--- src/rtl/mux_2_1_arbiter.sv ---
// Two-requester arbitrated mux with bounded bursts.
// Each grant allows up to MAX_BURST consecutive beats while the other side
// waits. The beat's data and valid are registered one edge after the beat.
module mux_2_1_arbiter #(
    parameter int unsigned WIDTH     = 8,
    parameter int unsigned MAX_BURST = 4
) (
    input  logic             clk,
    input  logic             rst_n,
    input  logic             req0,
    input  logic [WIDTH-1:0] din0,
    input  logic             req1,
    input  logic [WIDTH-1:0] din1,
    output logic             gnt0,
    output logic             gnt1,
    output logic             sel,
    output logic             out_valid,
    output logic [WIDTH-1:0] out_data
);

    localparam int unsigned CNT_W = $clog2(MAX_BURST) + 1;

    typedef enum logic [1:0] {
        IDLE = 2'd0,
        G0   = 2'd1,
        G1   = 2'd2
    } state_t;

    state_t             state_q;
    state_t             state_d;
    logic [CNT_W-1:0]   cnt_q;
    logic [CNT_W-1:0]   cnt_d;
    logic               last_grant_q;
    logic               last_grant_d;

    logic               beat_c;
    logic               burst_end_c;
    logic [WIDTH-1:0]   beat_data_c;

    // Beat detection: the current owner is still requesting.
    always_comb begin
        beat_c      = ((state_q == G0) && req0) || ((state_q == G1) && req1);
        beat_data_c = (state_q == G1) ? din1 : din0;
        burst_end_c = beat_c && (cnt_q == CNT_W'(MAX_BURST - 1));
    end

    // Next-state, burst counter and last-grant bookkeeping.
    always_comb begin
        state_d      = state_q;
        cnt_d        = cnt_q;
        last_grant_d = last_grant_q;

        unique case (state_q)
            IDLE: begin
                // On a tie, last_grant=1 hands the mux to requester 0.
                if (req0 && (!req1 || last_grant_q)) begin
                    state_d      = G0;
                    last_grant_d = 1'b0;
                    cnt_d        = '0;
                end else if (req1) begin
                    state_d      = G1;
                    last_grant_d = 1'b1;
                    cnt_d        = '0;
                end
            end

            G0: begin
                if (!req0) begin
                    if (req1) begin
                        state_d      = G1;
                        last_grant_d = 1'b1;
                    end else begin
                        state_d = IDLE;
                    end
                    cnt_d = '0;
                end else if (burst_end_c) begin
                    // Burst exhausted: hand over if the other side waits,
                    // otherwise keep streaming with a fresh count.
                    if (req1) begin
                        state_d      = G1;
                        last_grant_d = 1'b1;
                    end
                    cnt_d = '0;
                end else begin
                    cnt_d = cnt_q + CNT_W'(1);
                end
            end

            G1: begin
                if (!req1) begin
                    if (req0) begin
                        state_d      = G0;
                        last_grant_d = 1'b0;
                    end else begin
                        state_d = IDLE;
                    end
                    cnt_d = '0;
                end else if (burst_end_c) begin
                    if (req0) begin
                        state_d      = G0;
                        last_grant_d = 1'b0;
                    end
                    cnt_d = '0;
                end else begin
                    cnt_d = cnt_q + CNT_W'(1);
                end
            end

            default: begin
                state_d = IDLE;
                cnt_d   = '0;
            end
        endcase
    end

    // State, grant and output registers; reset wins over any pending beat.
    always_ff @(posedge clk) begin
        if (!rst_n) begin
            state_q      <= IDLE;
            cnt_q        <= '0;
            last_grant_q <= 1'b1;
            gnt0         <= 1'b0;
            gnt1         <= 1'b0;
            out_valid    <= 1'b0;
            out_data     <= '0;
        end else begin
            state_q      <= state_d;
            cnt_q        <= cnt_d;
            last_grant_q <= last_grant_d;
            gnt0         <= (state_d == G0);
            gnt1         <= (state_d == G1);
            out_valid    <= beat_c;
            if (beat_c) begin
                out_data <= beat_data_c;
            end
        end
    end

    // In G0/G1 last_grant already equals the owner, so it doubles as sel.
    assign sel = last_grant_q;

endmodule

--- config.mk ---
export PLATFORM = asap7
export DESIGN_NAME = mux_2_1_arbiter
export DESIGN_NICKNAME = d
export VERILOG_FILES = /design/src/rtl/mux_2_1_arbiter.sv
export SDC_FILE = /design/constraint.sdc
export NUM_CORES = 1
export LEC_CHECK = 0
export BUFFER_PORTS_ARGS = -buffer_cell BUFx2_ASAP7_75t_R
export CAP_MARGIN = 25
export CORE_MARGIN = 1
export CORE_UTILIZATION = 54
export CORNER = WC
export DETAILED_ROUTE_END_ITERATION = 8
export HOLD_SLACK_MARGIN = 10.0
export PLACE_DENSITY_LB_ADDON = 0.15
export SLEW_MARGIN = 10
export SYNTH_ARGS = -nofsm -noshare
export SYNTH_HDL_FRONTEND = slang
export SYNTH_SLANG_ARGS = --single-unit
--- constraint.sdc ---
# times in ps, capacitances in fF
create_clock -name clk -period 590 [get_ports clk]
set_input_delay 118 -clock clk [delete_from_list [all_inputs] [get_ports clk]]
set_output_delay 118 -clock clk [all_outputs]
set_load 1 [all_outputs]
==> results.toml, run 1 <==
[status]
outcome = "finished, final reports clean"

[sta]
hold_viol = 0
period_minus_slack_ps = 447
rsz0062_at_grt = "no"
drv_slew = 0
worst_slew_pin_slew_ps = 133
fin_setup_tns_ps = 0
fmax_ghz = 2.24
slew_headroom = 0.585
fin_worst_skew_ps = 7.08
setup-violations-final = 0
fin_crit_sh = 0.757

[global_routing]
grt_use_total = 0.0609
grt_pass1_wl_um = 385
grt_max_degree = 21
overflow = 0
grt_pass1_vias = 960

[synthesis]
ys_warn_count = 1
syn_area_per_cell_um2 = 0.116
syn_area_um2 = 12.8
ys_seq_area_frac = 0.343
synth_area_leaders = "DFFHQNx1 34%, AO21x1 10%, NAND2x1 8.2%"
ys_types = 22
synth_top_area_cell = "DFFHQNx1"
synth_top_area_share = 0.343
ys_ff_latch = 15
syn_nets = 130
synth_cells = 110

[layout]
layout_common_cells = "35 x BUFx2, 15 x AO21x1, 15 x DFFHQNx1, 12 x INVx1, 12 x NAND2x1"
fin_nets = 153
fill_cells = 140
seqCellArea_um2 = 4.37
layout_commonest_cell = "BUFx2"
utilization = 0.689
diodes = 0
multi_input_area_um2 = 6.37
drive_gt1_frac = 0.417
areaGrowthSynthToFinish_pct = 19.1

[worst_setup_path]
crit_path_start = "state_q[0]"
crit_end = "gnt0"
path_class = "reg -> out"
rr_worst_depth = 5
end_kind = "output port"
required_ps = 472
rr_startpoint = "state_q[0]"
arrival_ps = 329
worst-path-max-fanout = 10
startpoint_type = "register"
r2r_slack_ps = 148
rr_endpoint = "sel"

[clock_tree]
cts_tree = "done"
root_buffer = "BUFx2"
cts_buffer_depth = 2
h-tree-depth = 1
cts_num_sinks = 15
path_clk_slew_ps = 46
cts_hold_buf = 0
cts_setup_buffers = 0
post_cts_resized = 0
clk_latency_ps = 64
cts_buffers = 3

[detailed_routing]
drcViolationCount = 0
wl_um = 226
wl_per_cell_um = 1.36
drt_first_pass_iters = 2
drt_iter0_markers = 30
m2_length_um = 96
viasPerCell = 5.69
postRouteAntennaNets = 0
m3WireLength_um = 97
top_layer_used = "M5"
vias = 945
route.m4.wl_um = 14

[die]
die_area_um2 = 47.1
rows = 17
die_w_um = 6.86
initial_core_util = 0.578
die_h_um = 6.86
coreArea_um2 = 22.1
ios = 32

[power]
finalPower_mw = 0.0599
ir_worst_vdd_mv = 1.58
power_leakage_nw = 178
power_density_mw_per_mm2 = 3940

[hold_path]
hold_path_class = "in -> reg"
min_from = "req1"

[place]
numPortBuffers = 31
dp_hpwl_um = 184
place_congestion = 0.497

[run]
cap_viol_max_count = 0
==> power breakdown <==
| part | leakage [nW] | internal, mW | total (mW) | switching, mW |
|---|---|---|---|---|
| combinational | 130 | 0.00817 | 0.0148 | 0.00654 |
| clock | 7.07 | 0.00962 | 0.0172 | 0.00762 |
| sequential | 40.7 | 0.0262 | 0.0278 | 0.00165 |
| total | 178 | 0.0439 | 0.0599 | 0.0158 |
==> routing by layer <==
layer / global-route usage / vias to the layer above
M5: 0.0359 / 0
M3: 0.106 / 53
M6: 0 / 0
M4: 0.0189 / 19
M1: - / 404
M2: 0.139 / 469
M7: 0 / -
==> synthesized netlist by cell type (all sizes together) <==
cell    count
AND2        2
AND3       10
AND4        1
AO21       15
AO221       1
AOI21       1
AOI22       1
BUF        14
DFFHQN     15
INV        15
NAND2      13
NOR2        4
OA21        2
OA211       9
OA22        1
OAI21       1
OR2         1
OR3         4
==> stage by stage <==
stage	hold slack [ps]	cell area, um^2	cells	setup slack (ps)
after floorplan	77.4	12.8	110	251
after global placement	80.3	14.8	162	165
after detailed placement	82.6	14.8	162	160
after CTS	78.0	15.2	166	145
after global routing	76.5	15.2	166	129
final	78.7	15.2	166	143
==> flip-flops by register name, indices dropped and copies added, names as in the netlist <==
register	cells
sel	1
cnt_q	3
out_data	8
gnt1	1
state_q	1
out_valid	1
==> how the worst min path moves through the flow <==
| stage | to | slack [ps] | cells after the start |
|---|---|---|---|
| global placement | cnt_q[1] | 80 | 1 |
| CTS | gnt1 | 78 | 2 |
| global route | gnt1 | 77 | 2 |
| floorplan | cnt_q[1] | 77 | 1 |
| detailed placement | cnt_q[1] | 83 | 1 |
| finish | gnt1 | 79 | 2 |
==> worst max-delay path: stages (launching register included) <==
cell and delay (ps):
DFFHQNx1 134, BUFx2 72, INVx2 23, BUFx2 34
==> area by class of cell <==
type | instances | area share
Clock buffer | 4 | 0.0278
Inverter | 15 | 0.0461
Multi-Input combinational cell | 66 | 0.419
Sequential cell | 15 | 0.288
Tap cell | 34 | 0.0653
Timing Repair Buffer | 32 | 0.154
==> logic make-up (layout without fill, tap and decap cells) <==
kind of cell,after synthesis,after routing,share of synthesized area
flip-flops,15,15,0.343
AO/OA/AOI/OAI,31,31,0.254
AND/OR/NAND/NOR,35,35,0.246
buffers and inverters,29,51,0.158
(Power assumes the default switching activity.)
==> run 2: changes to the inputs <==
CORE_UTILIZATION = 50   (was 54)
clock period = 420 ps   (was 590 ps; I/O delays follow)
==> run 2 against run 1 <==
  * Die area grew 5.6%
  * Routed wire length increased by 1.8%
  * Register-to-register slack got worse by 120 ps
  * Clock-buffer cell count did not move
  * Final cell count grew 2.4%
  * Clock power up 43%
==> results.toml, run 2 (synthesized netlist as in run 1, its figures left out) <==
[layout]
fill_cells = 141
drive_gt1_frac = 0.425
layout_commonest_cell = "BUFx2"
diodes = 0
areaGrowthSynthToFinish_pct = 20.7
layout_common_cells = "37 x BUFx2, 15 x AO21x1, 15 x DFFHQNx1, 12 x INVx1, 12 x NAND2x1"
largest_register_ffs = 8
multi_input_area_um2 = 6.37
largest_register = "out_data"
top_regs = "out_data (8), cnt_q (3)"
fin_nets = 155
seqCellArea_um2 = 4.37

[detailed_routing]
wl_per_cell_um = 1.35
drcViolationCount = 0
route.m4.wl_um = 20
postRouteAntennaNets = 0
drt_first_pass_iters = 2
vias = 971
viasPerCell = 5.71
m3WireLength_um = 99
drt_iter0_markers = 8
top_layer_used = "M5"
m2_length_um = 93
wl_um = 230

[global_routing]
grt_max_degree = 21
grt_use_total = 0.0591
grt_pass1_wl_um = 376
grt_pass1_vias = 911
overflow = 0

[clock_tree]
cts_tree = "done"
clk_latency_ps = 65
h-tree-depth = 1
path_clk_slew_ps = 47
cts_buffer_depth = 2
root_buffer = "BUFx2"
cts_buffers = 3
post_cts_resized = 0
cts_num_sinks = 15
cts_hold_buf = 0
cts_setup_buffers = 0

[power]
power_leakage_nw = 181
ir_worst_vdd_mv = 2.04
power_density_mw_per_mm2 = 5500

[die]
coreArea_um2 = 24.4
die_area_um2 = 49.7
rows = 18
die_h_um = 7.05
initial_core_util = 0.523
ios = 32
die_w_um = 7.05

[sta]
hold_viol = 0
drv_slew = 0
rsz0062_at_grt = "no"
period_minus_slack_ps = 396
slew_headroom = 0.600
fin_crit_sh = 0.942
fin_worst_skew_ps = 7.61
setup-violations-final = 0
fin_setup_tns_ps = 0
hold_ws_ps = 43.7
worst_slew_pin_slew_ps = 128
fmax_ghz = 2.53

[worst_setup_path]
required_ps = 470
arrival_ps = 446
cpMaxStageDelayCell = "DFFHQNx1"
cp_top_family = "compound AO/OA/AOI/OAI gates"
cp_cell_sequence = "INVx2 -> NAND2x2 -> OA21x2 -> OR2x2 -> AO221x1"
path_buf_inv = 1
end_kind = "register"
startpoint_type = "register"
slowest_delay_ps = 112
worst-path-max-fanout = 20
path_class = "reg -> reg"

[place]
place_congestion = 0.480
numPortBuffers = 31
dp_hpwl_um = 181

[hold_path]
hold_path_class = "in -> reg"

[run]
cap_viol_max_count = 0

[status]
outcome = "finished, final reports clean"
[run 2: cell count changes in the layout (fill, tap and decap cells not counted)]
cell / previous run / this run
BUFx2: 35 / 37
[run 2: cell type report]
| cell class | count | area share |
|---|---|---|
| inverter | 15 | 0.0455 |
| sequential | 15 | 0.284 |
| multi-input combinational | 66 | 0.414 |
| timing repair buffer | 34 | 0.161 |
| tap | 36 | 0.0682 |
| clock buffer | 4 | 0.0275 |
[run 2: per-layer routing]
metal	track usage	up-vias
M1	-	408
M2	0.131	483
M3	0.105	60
M4	0.0217	20
M5	0.0350	0
M6	0	0
M7	0	-
[run 2: stage by stage]
step / cells / util / cell area [um^2] / worst slack (ps) / total power, mW
4_1_cts: 170 / 0.631 / 15.4 / 27.3 / 0.0850
3_5_place_dp: 166 / 0.614 / 15.0 / 27.8 / 0.0616
3_3_place_gp: 166 / 0.614 / 15.0 / 37.0 / 0.0615
5_1_grt: 170 / 0.631 / 15.4 / 11.7 / 0.0874
6_report: 170 / 0.631 / 15.4 / 24.3 / 0.0847
2_1_floorplan: 110 / - / 12.8 / 84.3 / 0.0582
[run 2: where the power goes]
part / internal [mW] / leakage (nW) / total (mW) / switching [mW]
Sequential: 0.0367 / 40.7 / 0.0389 / 0.00209
Clock: 0.0135 / 7.07 / 0.0246 / 0.0110
Combinational: 0.0117 / 133 / 0.0212 / 0.00939
Total: 0.0620 / 181 / 0.0847 / 0.0225
[run 2: path summary, 6_finish.rpt]
kind / startpoint / end / slack [ps] / depth (start not counted)
worst max-delay path: gnt1 / sel / 24 / 5
worst max register to register: gnt1 / sel / 24 / 5
worst min-delay path: req1 / gnt1 / 44 / 2
worst min register to register: cnt_q[1] / cnt_q[1] / 83 / 1
==> run 3: changes to the inputs <==
ABC_AREA = 1   (was not set)
CORE_MARGIN = not set   (was 1)
CORE_UTILIZATION = 52   (was 50)
==> run 3 against run 2 <==
  * Routed wire length up 7.8%
  * Global-route usage is 0.29 points higher
  * Final cell count is 14% higher
==> results.toml, run 3 <==
[status]
outcome = "finished, final reports clean"

[hold_path]
min_from = "rst_n"
min_path_cells = 2
hold_path_class = "in -> reg"
min_to = "cnt_q[1]"

[global_routing]
grt_max_degree = 20
overflow = 0
grt_pass1_wl_um = 417
grt_pass1_vias = 1089
grt_use_total = 0.0619

[worst_setup_path]
arrival_ps = 419
cpMaxStageDelayCell = "DFFHQNx1"
rr_startpoint = "state_q[0]"
r2r_slack_ps = 46
cp_cell_sequence = "INVx3 -> NAND3x2 -> NAND2x2 -> INVx2 -> AOI21x1 -> OA21x2"
rr_endpoint = "cnt_q[0]"
rr_worst_depth = 6
startpoint_type = "register"
path_class = "reg -> reg"
end_kind = "register"
cp_top_family = "flip-flops"
path_buf_inv = 2
slowest_delay_ps = 126
worst-path-max-fanout = 12
required_ps = 465

[synthesis]
synth-main-ff-cell = "DFFHQNx1"
postSynth.asyncResetShare = 0
syn_area_um2 = 14.6
ys_warn_count = 1
syn_nets = 146
synth_top_area_cell = "DFFHQNx1"
ys_ff_latch = 15
ys_types = 24
synth_top_area_share = 0.300
synth_cells = 126
ys_seq_area_frac = 0.300
syn_area_per_cell_um2 = 0.116
netlist_top_cells_count = "25 x INVx1, 19 x OA21x2, 15 x DFFHQNx1"
post-synth-top-count-cell = "INVx1"
synth_area_leaders = "DFFHQNx1 30%, OA21x2 13%, INVx1 7.5%"

[detailed_routing]
drt_first_pass_iters = 2
wl_um = 248
postRouteAntennaNets = 0
drt_iter0_markers = 6
vias = 1078
wl_per_cell_um = 1.28
drcViolationCount = 0
viasPerCell = 5.56

[sta]
worst_slew_pin_slew_ps = 145
setup-violations-final = 0
fin_worst_skew_ps = 5.23
fin_crit_sh = 0.891
fin_setup_tns_ps = 0
drv_slew = 0
period_minus_slack_ps = 374
fmax_ghz = 2.67
hold_viol = 0
hold_ws_ps = 66.0
rsz0062_at_grt = "no"
slew_headroom = 0.547

[die]
die_w_um = 7.30
initial_core_util = 0.543
ios = 32
die_h_um = 7.30
rows = 19
coreArea_um2 = 26.9
die_area_um2 = 53.2

[layout]
fill_cells = 161
multi_input_area_um2 = 8.25
largest_register = "out_data"
drive_gt1_frac = 0.449
areaGrowthSynthToFinish_pct = 21.2
seqCellArea_um2 = 4.37
layout_common_cells = "35 x BUFx2, 25 x INVx1, 19 x OA21x2, 15 x DFFHQNx1"
diodes = 0
largest_register_ffs = 8
top_regs = "out_data (8), cnt_q (3)"
layout_commonest_cell = "BUFx2"
fin_nets = 177
layout.cells.non_filler = 194

[place]
placedCellCount = 190
dp_hpwl_um = 205
place_congestion = 0.475
numPortBuffers = 31

[clock_tree]
root_buffer = "BUFx2"
cts_tree = "done"
cts_setup_buffers = 0
post_cts_resized = 0
cts_buffer_depth = 2
cts_hold_buf = 0
h-tree-depth = 1
cts_buffers = 3
clk_latency_ps = 64
cts_num_sinks = 15
path_clk_slew_ps = 43

[power]
ir_worst_vdd_mv = 2.82
power_density_mw_per_mm2 = 5650
power_leakage_nw = 213

[run]
cap_viol_max_count = 0
==> run 3: cell types whose count changed after synthesis, sizes merged, moves of 8 or more <==
cell / previous run / this run
BUF: 14 / 5
INV: 15 / 29
NOR2: 4 / 12
OA21: 2 / 19
OA211: 9 / 0
==> run 3: stage by stage <==
stage | cell area, um^2 | total power, mW | setup slack (ps) | util
floorplan | 14.6 | 0.0766 | 66.4 | -
CTS | 17.7 | 0.101 | 44.3 | 0.658
finish | 17.7 | 0.100 | 45.9 | 0.658
detailed placement | 17.4 | 0.0836 | 50.1 | 0.647
global placement | 17.4 | 0.0831 | 52.8 | 0.647
global route | 17.7 | 0.104 | 30.8 | 0.658
==> run 3: cells by family after synthesis <==
group,synth area share
compound gates,0.307
xor+xnor,0.0110
buf+inv,0.135
flops,0.300
simple gates,0.248
==> run 3: layout make-up <==
type	instances	share of cell area
multi-input cells	77	0.467
repair buffers	31	0.128
well taps	38	0.0627
flip-flops and latches	15	0.247
clock buffers	4	0.0165
inverters	29	0.0791
==> run 3: metal layers <==
layer	up-vias	wire length (um)	share of wire	global-route usage
M7	-	0	0	0
M6	0	0	0	0
M3	51	117	0.47	0.130
M1	453	-	-	-
M2	552	92	0.37	0.120
M5	0	16	0.065	0.0241
M4	22	22	0.089	0.0284
==> run 3: worst max path at each step <==
stage	startpoint	end	slack, ps	cells after the start
CTS	state_q[0]	cnt_q[0]	44	6
global placement	state_q[0]	cnt_q[0]	53	6
global route	state_q[0]	cnt_q[0]	31	6
detailed placement	state_q[0]	cnt_q[0]	50	6
finish	state_q[0]	cnt_q[0]	46	6
floorplan	gnt1	sel	66	7
==> run 3: where the power goes <==
part / switching, mW / internal [mW] / leakage [nW]
clock network: 0.0106 / 0.00753 / 3.77
registers: 0.00344 / 0.0400 / 40.6
logic: 0.0194 / 0.0187 / 169
